==> src/rtl/fetch_control_if.sv <==
`default_nettype none
// ============================================================================
//  Module      : fetch_control_if
//  Description : Signal bundle between fetch_control and its pipeline peers.
//  Revision    : 1.0
// ============================================================================
interface fetch_control_if;
   logic       br_req;
   logic [9:0] br_target;
   logic       load_use_hazard;
   logic       imem_wait;
   logic       halt_req;
   logic       resume;
   logic       pc_branch;
   logic [9:0] pc_br_address;
   logic       pc_stall;
   logic       if_flush;
   logic       fetch_valid;
   logic       halted;
   logic       imem_timeout;

   // Controller side
   modport master (
      input  br_req, br_target, load_use_hazard, imem_wait, halt_req, resume,
      output pc_branch, pc_br_address, pc_stall, if_flush, fetch_valid,
             halted, imem_timeout
   );

   // Pipeline / environment side
   modport slave (
      output br_req, br_target, load_use_hazard, imem_wait, halt_req, resume,
      input  pc_branch, pc_br_address, pc_stall, if_flush, fetch_valid,
             halted, imem_timeout
   );
endinterface
`default_nettype wire

==> src/rtl/fetch_control.sv <==
`default_nettype none
// ============================================================================
//  Module      : fetch_control
//  Description : Instruction-fetch sequencer: branch flush, stall, halt and
//                instruction-memory wait timeout.
//  Revision    : 1.0
// ============================================================================
module fetch_control #(
   parameter int FLUSH_DEPTH = 2,
   parameter int WAIT_LIMIT  = 15
) (
   input  logic            clk,
   input  logic            reset,
   fetch_control_if.master fc
);

   typedef enum logic [2:0] {
      S_IDLE  = 3'd0,
      S_RUN   = 3'd1,
      S_STALL = 3'd2,
      S_FLUSH = 3'd3,
      S_HALT  = 3'd4
   } state_t;

   localparam logic [2:0] c_FLUSH_LOAD = 3'(FLUSH_DEPTH - 1);
   localparam logic [8:0] c_WAIT_LIMIT = 9'(WAIT_LIMIT);

   state_t     r_state;
   state_t     w_state_nxt;
   logic [2:0] r_flush_cnt;
   logic [2:0] w_flush_cnt_nxt;
   logic [7:0] r_wait_cnt;
   logic [7:0] w_wait_cnt_nxt;
   logic       r_imem_timeout;
   logic       w_imem_timeout_nxt;

   logic       w_active;
   logic       w_pc_branch;
   logic       w_pc_stall;
   logic [8:0] w_wait_inc;
   logic       w_timeout_hit;

   assign w_active    = (r_state == S_RUN) || (r_state == S_STALL);
   assign w_pc_branch = fc.br_req && w_active;
   assign w_wait_inc  = {1'b0, r_wait_cnt} + 9'd1;
   // Timeout fires on the wait cycle whose increment reaches the limit.
   assign w_timeout_hit = (r_state == S_STALL) && fc.imem_wait &&
                          (w_wait_inc >= c_WAIT_LIMIT);

   always_comb begin
      w_pc_stall = 1'b1;
      case (r_state)
         S_IDLE:  w_pc_stall = 1'b1;
         S_RUN,
         S_STALL: w_pc_stall = (fc.load_use_hazard || fc.imem_wait) && !fc.br_req;
         S_FLUSH: w_pc_stall = fc.imem_wait;
         S_HALT:  w_pc_stall = 1'b1;
         default: w_pc_stall = 1'b1;
      endcase
   end

   assign fc.pc_branch     = w_pc_branch;
   assign fc.pc_br_address = w_pc_branch ? fc.br_target : 10'h000;
   assign fc.pc_stall      = w_pc_stall;
   assign fc.if_flush      = w_pc_branch || (r_state == S_FLUSH);
   assign fc.fetch_valid   = w_active && !w_pc_stall && !w_pc_branch;
   assign fc.halted        = (r_state == S_HALT);
   assign fc.imem_timeout  = r_imem_timeout;

   always_comb begin
      w_state_nxt        = r_state;
      w_flush_cnt_nxt    = r_flush_cnt;
      w_wait_cnt_nxt     = 8'd0;
      w_imem_timeout_nxt = r_imem_timeout;
      case (r_state)
         S_IDLE: begin
            w_state_nxt = S_RUN;
         end
         S_RUN, S_STALL: begin
            if ((r_state == S_STALL) && fc.imem_wait)
               w_wait_cnt_nxt = w_wait_inc[7:0];
            if (fc.br_req) begin
               if (FLUSH_DEPTH == 1) begin
                  w_state_nxt = S_RUN;
               end else begin
                  w_state_nxt     = S_FLUSH;
                  w_flush_cnt_nxt = c_FLUSH_LOAD;
               end
            end else begin
               if (w_timeout_hit)
                  w_imem_timeout_nxt = 1'b1;
               if (fc.halt_req || w_timeout_hit)
                  w_state_nxt = S_HALT;
               else if (fc.load_use_hazard || fc.imem_wait)
                  w_state_nxt = S_STALL;
               else
                  w_state_nxt = S_RUN;
            end
         end
         S_FLUSH: begin
            // A squash slot only counts once memory actually delivers.
            if (!fc.imem_wait) begin
               if (r_flush_cnt <= 3'd1) begin
                  w_state_nxt     = S_RUN;
                  w_flush_cnt_nxt = 3'd0;
               end else begin
                  w_flush_cnt_nxt = r_flush_cnt - 3'd1;
               end
            end
         end
         S_HALT: begin
            if (fc.resume) begin
               w_state_nxt        = S_RUN;
               w_imem_timeout_nxt = 1'b0;
            end
         end
         default: begin
            w_state_nxt = S_IDLE;
         end
      endcase
   end

   always_ff @(posedge clk or posedge reset) begin
      if (reset) begin
         r_state        <= S_IDLE;
         r_flush_cnt    <= 3'd0;
         r_wait_cnt     <= 8'd0;
         r_imem_timeout <= 1'b0;
      end else begin
         r_state        <= w_state_nxt;
         r_flush_cnt    <= w_flush_cnt_nxt;
         r_wait_cnt     <= w_wait_cnt_nxt;
         r_imem_timeout <= w_imem_timeout_nxt;
      end
   end

endmodule
`default_nettype wire

==> src/flat_wrapper.sv <==
// flat-port wrapper written by rule: the top's interface ports become plain ports
module fetch_control_flat 
#(
   parameter int FLUSH_DEPTH = 2,
   parameter int WAIT_LIMIT  = 15
)
  (clk, reset, fc_br_req, fc_br_target, fc_load_use_hazard, fc_imem_wait, fc_halt_req, fc_resume, fc_pc_branch, fc_pc_br_address, fc_pc_stall, fc_if_flush, fc_fetch_valid, fc_halted, fc_imem_timeout);
  fetch_control_if fc_i ();
  input  logic clk;
  input  logic reset;
  input wire logic [$bits(fc_i.br_req)-1:0] fc_br_req;
  input wire logic [$bits(fc_i.br_target)-1:0] fc_br_target;
  input wire logic [$bits(fc_i.load_use_hazard)-1:0] fc_load_use_hazard;
  input wire logic [$bits(fc_i.imem_wait)-1:0] fc_imem_wait;
  input wire logic [$bits(fc_i.halt_req)-1:0] fc_halt_req;
  input wire logic [$bits(fc_i.resume)-1:0] fc_resume;
  output wire logic [$bits(fc_i.pc_branch)-1:0] fc_pc_branch;
  output wire logic [$bits(fc_i.pc_br_address)-1:0] fc_pc_br_address;
  output wire logic [$bits(fc_i.pc_stall)-1:0] fc_pc_stall;
  output wire logic [$bits(fc_i.if_flush)-1:0] fc_if_flush;
  output wire logic [$bits(fc_i.fetch_valid)-1:0] fc_fetch_valid;
  output wire logic [$bits(fc_i.halted)-1:0] fc_halted;
  output wire logic [$bits(fc_i.imem_timeout)-1:0] fc_imem_timeout;
  assign fc_i.br_req = fc_br_req;
  assign fc_i.br_target = fc_br_target;
  assign fc_i.load_use_hazard = fc_load_use_hazard;
  assign fc_i.imem_wait = fc_imem_wait;
  assign fc_i.halt_req = fc_halt_req;
  assign fc_i.resume = fc_resume;
  assign fc_pc_branch = fc_i.pc_branch;
  assign fc_pc_br_address = fc_i.pc_br_address;
  assign fc_pc_stall = fc_i.pc_stall;
  assign fc_if_flush = fc_i.if_flush;
  assign fc_fetch_valid = fc_i.fetch_valid;
  assign fc_halted = fc_i.halted;
  assign fc_imem_timeout = fc_i.imem_timeout;
  fetch_control #(.FLUSH_DEPTH(FLUSH_DEPTH), .WAIT_LIMIT(WAIT_LIMIT)) u_core (.clk(clk), .reset(reset), .fc(fc_i));
endmodule
==> config.mk <==
export PLATFORM = ihp-sg13g2
export DESIGN_NAME = fetch_control_flat
export DESIGN_NICKNAME = d
export VERILOG_FILES = /design/src/rtl/fetch_control_if.sv /design/src/rtl/fetch_control.sv /design/src/flat_wrapper.sv
export SDC_FILE = /design/constraint.sdc
export NUM_CORES = 1
export LEC_CHECK = 0
export BUFFER_PORTS_ARGS = -buffer_cell sg13g2_buf_4
export CAP_MARGIN = 20
export CORE_MARGIN = 25
export CORE_UTILIZATION = 30
export CTS_CLUSTER_SIZE = 6
export DETAILED_ROUTE_END_ITERATION = 7
export SYNTH_ARGS = -nofsm -noshare
export SYNTH_HDL_FRONTEND = slang
export SYNTH_SLANG_ARGS = --single-unit
==> constraint.sdc <==
create_clock -name clk -period 1.6 [get_ports clk]
set_input_delay 0.32 -clock clk [delete_from_list [all_inputs] [get_ports clk]]
set_output_delay 0.32 -clock clk [all_outputs]
set_load 0.1 [all_outputs]
[Word level (Yosys, flattened, before mapping)]
Cells that the tools add are included.
Storage, ports and cells
  register bits: 15
  input port bits: 17
Cells by class
  add/sub/neg operators: 2
  order comparisons: 2
  eq/ne operators: 10
  multiplexer cells: 19
  reductions and logical operators: 20
Operator list (count)
  $mux 3: 8
  $mux 8: 2
  $pmux 3 s4: 1
  $mux 10: 1
  $ne 2x2->1 const B: 5
  $add 8x1->9 const B: 1
  $ge 9x4->1 const B: 1
  $eq 3x2->1 const B: 2
  $logic_and 1x1->1: 6
  $pmux 3 s2: 1
  $reduce_and 3->1: 2
  $logic_or 1x1->1: 4
  $pmux 1 s2: 2
  $reduce_and 4->1: 1
  $reduce_bool 2->1: 2
  $eq 3x1->1 const B: 1
  $eq 3x3->1 const B: 1
  $le 3x1->1 const B: 1
  $logic_not 1->1: 3
  $logic_not 3->1: 1
  $mux 1: 3
  $sub 3x1->3 const B: 1
  $mux 2: 1
  $ne 2x1->1 const B: 1
  $reduce_or 2->1: 1

[Logic depth before layout (Yosys ltp)]
Gate-level depths: netlist (run 1).
  word-level depth: 7
  gate-level depth with buffers: 5

[Worst setup path after synthesis (run 1)]
Ideal clock, no wire load.
  path kind: input port to output port
  start: input port fc_br_req
  end: output port fc_pc_br_address[0]
  data arrival time: 1.204 ns
  path slack: 0.076 ns
  cell stages on the path: 4
  path through: inv_1 nor3_1 buf_2 and2_1
Between the ends
  longest elaborated chain between the ends: 2
Ends and longest elaborated chain
  start: declaration: RTL line flat_wrapper.sv:11  | input wire logic [$bits(fc_i.br_req)-1:0] fc_br_req;
  $logic_and 1x1->1: RTL line fetch_control.sv:44  | assign w_pc_branch = fc.br_req && w_active;
  net fc_pc_branch: RTL line flat_wrapper.sv:17  | output wire logic [$bits(fc_i.pc_branch)-1:0] fc_pc_branch;
  $mux 10: RTL line fetch_control.sv:63  | assign fc.pc_br_address = w_pc_branch ? fc.br_target : 10'h000;
  end: declaration: RTL line flat_wrapper.sv:18  | output wire logic [$bits(fc_i.pc_br_address)-1:0] fc_pc_br_address;
The timed path passes the listed nets, and every way through them passes these cells.

[Worst setup path after layout (run 1)]
  start: register u_core.r_state[0]
  end: output port fc_pc_br_address[9]
Between the ends
  longest elaborated chain between the ends: 4
  elaborated cells on any way between the ends: 5
Ends and longest elaborated chain
  start: declaration: RTL line fetch_control.sv:28  | state_t r_state;
  start signal: assignment: RTL line fetch_control.sv:130  | r_state <= w_state_nxt;
  $eq 3x1->1 / $eq 3x2->1 (equally long branches): RTL line fetch_control.sv:43  | assign w_active = (r_state == S_RUN) || (r_state == S_STALL);
  $logic_or 1x1->1 (*): RTL line fetch_control.sv:43
  $logic_and 1x1->1 (*): RTL line fetch_control.sv:44
  $mux 10 (*): RTL line fetch_control.sv:63
Every way passes the cells marked *; elsewhere a longest branch is shown, timed or not.

==> run_results.csv, run 1 <==
group,metric,value,unit
timing,rsz0062_at_grt,"false",
timing,skew,0.00365,ns
setup_path,worstPathRequired,1.28,ns
clock_tree,cts_root_buffer,"buf_4",
timing,drv_slew,0,
routing,drtIter0Drc,64,
cells_and_area,final_area,2120,µm²
setup_path,end_kind,"output port",
timing,setup_violations,0,
grt,grt_first_pass_wirelength,5750,µm
pwr,vdd_drop_max,0.00635,V
grt,grt_max_degree,9,
placement,io_buffers,32,
synth,synth.most_common_cell,"dfrbpq_1",
synth,synth_top_area_cell,"dfrbpq_1",
status,status,"completed",
synth,synth_ff_type,"dfrbpq_1",
grt,grt_overflow_total,0,
routing,drtPass1Iterations,4,
floorplan,die_w,123,µm
floorplan,die_h,123,µm
floorplan,die_area,15000,µm²
routing,dr_wl_metal4,51,µm
clock_tree,cts_hold_buf,0,
timing,whs,0.289,ns
pwr,clkPwrFrac,11.7,%
min_path,hp-class,"flop to flop",
routing,wl_metal3,1670,µm
pwr,power.density,823,nW/µm²
timing,period_minus_slack,1.48,ns
pwr,leakage,185,nW
setup_path,reg2reg_from,"u_core.r_state[0]",
setup_path,rr_worst_depth,5,
setup_path,r2r-end,"u_core.fc.imem_timeout",
cells_and_area,antennaDiodeCount,0,
setup_path,reg2reg_slack,0.61,ns
clock_tree,cts_buffers,5,
synth,yosys_warnings,1,
synth,syn_inst,103,
routing,wl_per_cell,25.0,µm
cells_and_area,layout.nets,162,
setup_path,crit_path_start_kind,"flop",
synth,syn-num-nets,120,
pwr,switching_power,0.000780,W
placement,place.gp.congestion,0.574,
routing,routed_wl,3600,µm
routing,drt-vias-per-instance,5.69,
floorplan,io_pins,33,
routing,post-route-drc-count,0,
floorplan,nWellTaps,0,
synth,syn_avg_cell_area,15.3,µm²
run,max_cap_viol_count,0,
synth,synth_commonest_cells,"15 x dfrbpq_1, 14 x and2_1, 14 x nor2_1",
pwr,power_frac_comb,51.8,%
pwr,swShare,44.6,%
min_path,hold_start,"u_core.fc.imem_timeout",
cells_and_area,syn_to_final_growth,34.2,%
clock_tree,cts_setup_buffers,0,
pwr,p_int,0.000966,W
timing,max_freq,677,MHz
clock_tree,clk_latency,0.18,ns
min_path,whs_endpoint,"u_core.fc.imem_timeout",
setup_path,crit_arrival,1.16,ns
pwr,seqPwrFrac,36.5,%
grt,grt_pass1_vias,888,
clock_tree,path_clk_slew,0.03,ns
min_path,hold_depth,2,
routing,vias,820,
synth,ys_ff_latch,15,
timing,fin_tns_setup,0,ns
synth,yosysSeqAreaShare,46.5,%
timing,slew_headroom,91.2,%
setup_path,crit_type,"flop to output port",
clock_tree,htreeDepth,2,
placement,placed_area,2040,µm²
grt,track_usage,3.42,%
floorplan,coreArea,4900,µm²
synth,synth_top_area_share,46.5,%
synth,netlist_area,1580,µm²
synth,synth_cell_type_count,24,
synth,synth_area_leaders,"dfrbpq_1 47%, and2_1 8.0%, nor2_1 6.4%, o21ai_1 4.6%, xor2_1 4.6%",
clock_tree,cts.sinks,15,
clock_tree,cts_resized,0,
floorplan,initial_core_util,32.3,%
routing,ant_nets,0,
floorplan,rows,18,
setup_path,crit_fanout,8,
cells_and_area,utilization,43.3,%
timing,hold_viol,0,
cells_and_area,drive_above_1_share,27.1,%
grt,grt_antenna_before_repair,0,
routing,wl_metal2,1870,µm
clock_tree,cts_buffer_depth,2,
timing,drv_fanout,0,
timing,tightest_slew,0.220,ns
placement,dp_hpwl,3000,µm
timing,min_period_over_period,92.4,%
clock_tree,cts_tree,"built",
## placed cells by master, fill, tap and decap left out, drive strengths merged
cell type / n
xnor2: 3
buf: 43
o21ai: 8
a21o: 3
nor2b: 1
nor4: 1
a221oi: 2
inv: 8
a22oi: 2
or4: 1
nand2: 8
nand3: 3
dfrbpq: 15
nor2: 14
and4: 1
xor2: 5
a21oi: 2
and2: 14
nor3: 7
nand3b: 2
nand4: 1
## layout make-up
| type | count | area (µm²) |
|---|---|---|
| inverter | 7 | 39.9 |
| timing repair buffer | 38 | 510 |
| clock inverter | 1 | 5.44 |
| clock buffer | 5 | 72.6 |
| fill | 309 | 2780 |
| multi-input combinational | 78 | 758 |
| sequential | 15 | 735 |
## worst max path at each step
stage | start | to | depth (start not counted)
final | u_core.r_state[0] | fc_pc_br_address[9] | 5
after global routing | u_core.r_state[0] | fc_pc_br_address[2] | 5
after CTS | u_core.r_state[0] | fc_pc_br_address[6] | 5
after detailed placement | fc_br_req | fc_pc_br_address[6] | 6
after global placement | fc_br_req | fc_pc_br_address[0] | 6
after floorplan | fc_br_req | fc_pc_br_address[0] | 4
## logic make-up (layout without fill, tap and decap cells)
group | Yosys count | after routing | share of synthesized area [%]
AOI/OAI and AO/OA | 17 | 17 | 11.4
xor gates and xnor gates | 8 | 8 | 7.35
buffers and inverters | 10 | 51 | 5.51
DFF | 15 | 15 | 46.5
and+or+nand+nor | 53 | 53 | 29.3
## per-layer routing
layer	GRT usage, %	vias to the layer above	part of all wire, %
Metal1	-	444	-
Metal2	8.14	365	52
Metal3	5.78	11	46
Metal4	0	0	1.4
Metal5	0	-	0
## power groups by stage
stage | registers, W | logic (W) | clock network [W]
after global placement | 0.000643 | 0.000897 | 0
final | 0.000637 | 0.000904 | 0.000205
after detailed placement | 0.000641 | 0.000909 | 0
after CTS | 0.000637 | 0.000909 | 0.000207
after floorplan | 0.000670 | 0.000638 | 0
after global routing | 0.000643 | 0.000957 | 0.000221
## metrics by stage
| stage | cells | worst slack, ns | power, W |
|---|---|---|---|
| CTS | 144 | 0.0817 | 0.00175 |
| floorplan | 103 | 0.0760 | 0.00131 |
| detailed placement | 138 | 0.187 | 0.00155 |
| finish | 144 | 0.122 | 0.00175 |
| global placement | 138 | 0.222 | 0.00154 |
| global route | 144 | 0.0163 | 0.00182 |
## state kept, by name (all words and copies together) (netlist names)
register and flops:
u_core.r_state 3, u_core.fc.imem_timeout 1, u_core.r_flush_cnt 3, u_core.r_wait_cnt 8
## critical path, cell delays in order, from the launching register on
cell	delay (ns)
dfrbpq_1	0.26
xnor2_1	0.13
nor3_1	0.16
buf_2	0.16
and2_1	0.11
buf_4	0.16
Power figures use the tool's default switching activity.
==> run 2, diff against run 1 <==
PLACE_DENSITY = 0.61   (was not set)
SLEW_MARGIN = 10   (was not set)
==> run 2 against run 1 <==
  * Clock skew increased by 0.00053 ns
  * Non-clock buffer count up 1
  * Routed wire length is 3.0% higher
  * Critical endpoint is now fc_pc_br_address[2]
  * Critical path depth unchanged
  * Largest power group unchanged
==> run_results.csv, run 2 (same netlist as run 1, synthesis figures left out) <==
group,metric,value,unit
status,status,"completed",
setup_path,reg2reg_slack,0.52,ns
floorplan,die_area,15000,µm²
timing,setup_slack,0.152,ns
floorplan,die_h,123,µm
clock_tree,cts_tree,"built",
routing,drtPass1Iterations,4,
timing,fin_tns_setup,0,ns
setup_path,path_cells,"xnor2_1 -> nor3_2 -> buf_2 -> and2_1 -> buf_4",
clock_tree,cts.sinks,15,
routing,dr_wl_metal4,15,µm
setup_path,cp-endpoint,"fc_pc_br_address[2]",
placement,dp_slack,0.171,ns
clock_tree,cts_buffers,5,
routing,drt-vias-per-instance,5.50,
cells_and_area,regMostFlops,"u_core.r_wait_cnt",
pwr,leakage,184,nW
setup_path,crit_type,"flop to output port",
routing,routed.top_layer,"Metal4",
min_path,hp-class,"flop to flop",
pwr,power,0.00175,W
grt,grt_pass1_vias,925,
floorplan,initial_core_util,32.3,%
setup_path,rr_worst_depth,5,
routing,post-route-drc-count,0,
setup_path,max_stage_delay,0.27,ns
setup_path,worstPathRequired,1.28,ns
grt,grt_max_degree,9,
cells_and_area,largest_register_ffs,8,
cells_and_area,layout.nets,163,
timing,max_freq,691,MHz
cells_and_area,antennaDiodeCount,0,
floorplan,nWellTaps,0,
placement,place.gp.congestion,0.569,
grt,track_usage,3.58,%
routing,ant_nets,0,
timing,slew_headroom,93.1,%
setup_path,r2r-end,"u_core.fc.imem_timeout",
routing,routed_wl,3700,µm
setup_path,crit_fanout,8,
setup_path,slowest_stage,"dfrbpq_1",
cells_and_area,drive_above_1_share,27.6,%
cells_and_area,syn_to_final_growth,35.1,%
setup_path,end_kind,"output port",
clock_tree,cts_root_buffer,"buf_4",
timing,tightest_slew,0.173,ns
clock_tree,cts_hold_buf,0,
clock_tree,htreeDepth,2,
run,max_cap_viol_count,0,
placement,dp_hpwl,3210,µm
pwr,power.density,819,nW/µm²
setup_path,reg2reg_from,"u_core.r_state[1]",
setup_path,crit_family,"buffers and inverters",
floorplan,rows,18,
clock_tree,clk_latency,0.18,ns
setup_path,cp.buffers_inverters,2,
routing,wl_metal2,1910,µm
grt,grt_overflow_total,0,
timing,rsz0062_at_grt,"false",
timing,period_minus_slack,1.45,ns
routing,drtIter0Drc,62,
cells_and_area,mostFrequentLayoutCells,"37 x buf_4, 15 x dfrbpq_1, 14 x nor2_1, 14 x and2_1",
timing,whs,0.289,ns
timing,drv_slew,0,
routing,vias,798,
timing,setup_violations,0,
cells_and_area,top_regs,"u_core.r_wait_cnt x8, u_core.r_flush_cnt x3, u_core.r_state x3",
clock_tree,path_clk_slew,0.04,ns
floorplan,io_pins,33,
grt,grt_first_pass_wirelength,6010,µm
routing,wl_metal3,1780,µm
setup_path,crit_start,"u_core.r_state[1]",
grt,grt_antenna_before_repair,0,
cells_and_area,utilization,43.6,%
setup_path,crit_arrival,1.13,ns
setup_path,cp.depth,5,
timing,skew,0.00418,ns
floorplan,die_w,123,µm
timing,min_period_over_period,90.5,%
timing,hold_viol,0,
placement,io_buffers,32,
routing,wl_per_cell,25.5,µm
clock_tree,cts_buffer_depth,2,
pwr,vdd_drop_max,0.00748,V
setup_path,crit_path_start_kind,"flop",
timing,drv_fanout,0,
cells_and_area,layout_commonest_cell,"buf_4",
floorplan,coreArea,4900,µm²
[run 2: cell count changes in the layout (fill, tap and decap cells not counted), sizes merged]
cell,delta
buf,+1
[run 2: power by group]
part | internal (W) | total, W | switching (W)
logic | 0.000263 | 0.000907 | 0.000644
clock network | 0.000116 | 0.000204 | 0.0000878
registers | 0.000589 | 0.000638 | 0.0000490
total | 0.000968 | 0.00175 | 0.000781
[run 2: timing repair]
item / CTS / global route
setup buffers: 0 / 0
resized for setup: 0 / 2
setup endpoints to repair: 0 / 9
[run 2: how the worst min path moves through the flow]
| stage | to | start | depth (start not counted) | slack [ns] |
|---|---|---|---|---|
| 2_1_floorplan | u_core.r_flush_cnt[2] | u_core.r_flush_cnt[2] | 1 | 0.28 |
| 3_3_place_gp | u_core.fc.imem_timeout | u_core.fc.imem_timeout | 2 | 0.28 |
| 3_5_place_dp | u_core.fc.imem_timeout | u_core.fc.imem_timeout | 2 | 0.28 |
| 4_1_cts | u_core.fc.imem_timeout | u_core.fc.imem_timeout | 2 | 0.29 |
| 5_1_grt | u_core.fc.imem_timeout | fc_resume | 2 | 0.31 |
| 6_report | u_core.fc.imem_timeout | u_core.fc.imem_timeout | 2 | 0.29 |
[run 2: per-stage QoR]
stage,cells,instance area (µm²)
CTS,145,2130
global route,145,2140
finish,145,2140
detailed placement,139,2050
global placement,139,2050
floorplan,103,1580
[run 2: metal layers]
layer | global-route usage (%) | vias to the layer above
Metal1 | - | 446
Metal2 | 8.62 | 342
Metal3 | 5.99 | 10
Metal4 | 0 | 0
Metal5 | 0 | -
[run 2: final cells by class]
type / count / area, µm²
Clock buffer: 5 / 72.6
Clock inverter: 1 / 5.44
Fill cell: 316 / 2760
Inverter: 7 / 39.9
Multi-Input combinational cell: 78 / 766
Sequential cell: 15 / 735
Timing Repair Buffer: 39 / 517
[run 2: worst register-to-register path: stages, from the launching register on]
cell and delay (ns):
dfrbpq_1 0.27, xnor2_1 0.14, nor3_1 0.17, buf_1 0.14, nand3b_1 0.13, a22oi_1 0.10
==> run 3, diff against run 2 <==
CELL_PAD_IN_SITES_DETAIL_PLACEMENT = 1   (was not set)
CELL_PAD_IN_SITES_GLOBAL_PLACEMENT = 2   (was not set)
CORE_UTILIZATION = 34   (was 30)
CTS_BUF_LIST = sg13g2_buf_8   (was not set)
PLACE_DENSITY = 0.95   (was 0.61)
==> run 3 against run 2 <==
  * Die area shrank 7.1%
  * Global-route usage increased by 0.55 points
  * Via count is 2.1% higher
  * Critical path depth unchanged
  * Clock power increased by 66%
  * First-iteration DRC count down 29%
  * Non-clock buffer count down 2
  * Sequential share of layout area is 0.46 points lower
  * Sequential cell count stayed put
  * Register-to-register slack improved by 0.02 ns
  * Critical endpoint is now fc_pc_br_address[3]
==> run_results.csv, run 3 (same netlist as run 1, synthesis figures left out) <==
group,metric,value,unit
floorplan,io_pins,33,
routing,ant_nets,0,
setup_path,slowest_stage,"dfrbpq_1",
floorplan,coreArea,4350,µm²
routing,drtIter0Drc,44,
setup_path,cp.buffers_inverters,2,
floorplan,die_h,118,µm
routing,post-route-drc-count,0,
cells_and_area,mostFrequentLayoutCells,"32 x buf_4, 15 x dfrbpq_1, 14 x nor2_1, 14 x and2_1",
timing,tightest_slew,0.244,ns
cells_and_area,drive_above_1_share,27.3,%
routing,wl_per_cell,27.3,µm
cells_and_area,final_cells,143,
setup_path,path_cells,"xnor2_1 -> nor3_2 -> buf_1 -> and2_1 -> buf_4",
pwr,power.density,868,nW/µm²
floorplan,nWellTaps,0,
routing,drt-vias-per-instance,5.70,
cells_and_area,regMostFlops,"u_core.r_wait_cnt",
grt,grt_max_degree,9,
clock_tree,cts_root_buffer,"buf_8",
timing,drv_slew,0,
cells_and_area,antennaDiodeCount,0,
cells_and_area,final_area,2160,µm²
clock_tree,cts_setup_buffers,0,
floorplan,die_area,14000,µm²
setup_path,crit_fanout,7,
placement,dp_hpwl,3260,µm
setup_path,crit_family,"buffers and inverters",
floorplan,initial_core_util,36.3,%
clock_tree,path_clk_slew,0.02,ns
floorplan,rows,17,
pwr,leakage,137,nW
cells_and_area,syn_to_final_growth,37.0,%
grt,grt_pass1_vias,936,
routing,dr_wl_metal4,24,µm
setup_path,crit_path_start_kind,"flop",
clock_tree,cts.sinks,15,
clock_tree,cts_buffers,5,
timing,hold_viol,0,
grt,grt_antenna_before_repair,0,
grt,grt_overflow_total,0,
timing,rsz0062_at_grt,"false",
placement,placed_area,2030,µm²
setup_path,end_kind,"output port",
clock_tree,cts_tree,"built",
timing,slew_headroom,90.3,%
grt,grt_first_pass_wirelength,6110,µm
clock_tree,htreeDepth,2,
cells_and_area,layout.nets,161,
timing,whs,0.295,ns
setup_path,max_stage_delay,0.26,ns
pwr,vdd_drop_max,0.00530,V
timing,skew,0.000976,ns
timing,setup_violations,0,
cells_and_area,fill_cells,308,
clock_tree,cts_buffer_depth,2,
clock_tree,clk_latency,0.14,ns
cells_and_area,layout_commonest_cell,"buf_4",
status,status,"completed",
floorplan,die_w,118,µm
cells_and_area,largest_register_ffs,8,
timing,min_period_over_period,91.4,%
run,max_cap_viol_count,0,
timing,period_minus_slack,1.46,ns
routing,wl_metal3,2110,µm
setup_path,crit_arrival,1.14,ns
timing,drv_fanout,0,
placement,io_buffers,32,
routing,drtPass1Iterations,4,
routing,wl_metal2,1770,µm
routing,routed_wl,3900,µm
timing,setup_slack,0.138,ns
placement,place.gp.congestion,0.591,
timing,max_freq,684,MHz
placement,placedCellCount,137,
min_path,hp-class,"flop to flop",
setup_path,crit_type,"flop to output port",
setup_path,reg2reg_slack,0.54,ns
grt,track_usage,4.13,%
routing,vias,815,
cells_and_area,top_regs,"u_core.r_wait_cnt x8, u_core.r_flush_cnt x3, u_core.r_state x3",
placement,dp_slack,0.127,ns
setup_path,worstPathRequired,1.28,ns
timing,fin_tns_setup,0,ns
[run 3: what timing repair did]
action	4_1_cts	5_1_grt
setup endpoints to repair	0	7
resized for setup	0	1
hold buffers	0	0
[run 3: routing by layer]
| layer | vias to the layer above | global-route usage, % | share of wire, % |
|---|---|---|---|
| Metal1 | 442 | - | - |
| Metal2 | 367 | 8.76 | 45 |
| Metal3 | 6 | 7.81 | 54 |
| Metal4 | 0 | 0 | 0.62 |
| Metal5 | - | 0 | 0 |
[run 3: worst paths after layout]
| kind | depth (start not counted) | to | startpoint |
|---|---|---|---|
| max reg2reg | 5 | u_core.r_state[1] | u_core.r_state[2] |
| min | 2 | u_core.fc.imem_timeout | u_core.fc.imem_timeout |
| min in group asynchronous | 2 | u_core.r_wait_cnt[5] | reset |
| max in group asynchronous | 3 | u_core.r_flush_cnt[1] | reset |
| min reg2reg | 2 | u_core.fc.imem_timeout | u_core.fc.imem_timeout |
| max | 5 | fc_pc_br_address[3] | u_core.r_state[0] |
[run 3: power breakdown]
group | switching [W] | internal, W
Sequential | 0.0000482 | 0.000590
Clock | 0.000107 | 0.000231
Combinational | 0.000646 | 0.000256
Total | 0.000801 | 0.00108
[run 3: worst reg2reg max path: cells and delay by family, from the launching register on]
kind	cells	stage delay [ns]
AO/OA/AOI/OAI	1	0.07
buffers and inverters	2	0.28
flip-flops	1	0.20
AND/OR/NAND/NOR	2	0.37
[run 3: metrics by stage]
stage	util [%]	power, W
2_1_floorplan	-	0.00131
3_3_place_gp	46.8	0.00153
3_5_place_dp	46.8	0.00155
4_1_cts	49.6	0.00189
5_1_grt	49.8	0.00196
6_report	49.8	0.00188
[run 3: cell type report]
class	count	area [µm²]	area share, %
Clock inverter	1	5.44	0.251
Inverter	7	39.9	1.84
Clock buffer	5	118	5.45
Multi-Input combinational cell	78	766	35.4
Timing Repair Buffer	37	501	23.1
Sequential cell	15	735	33.9
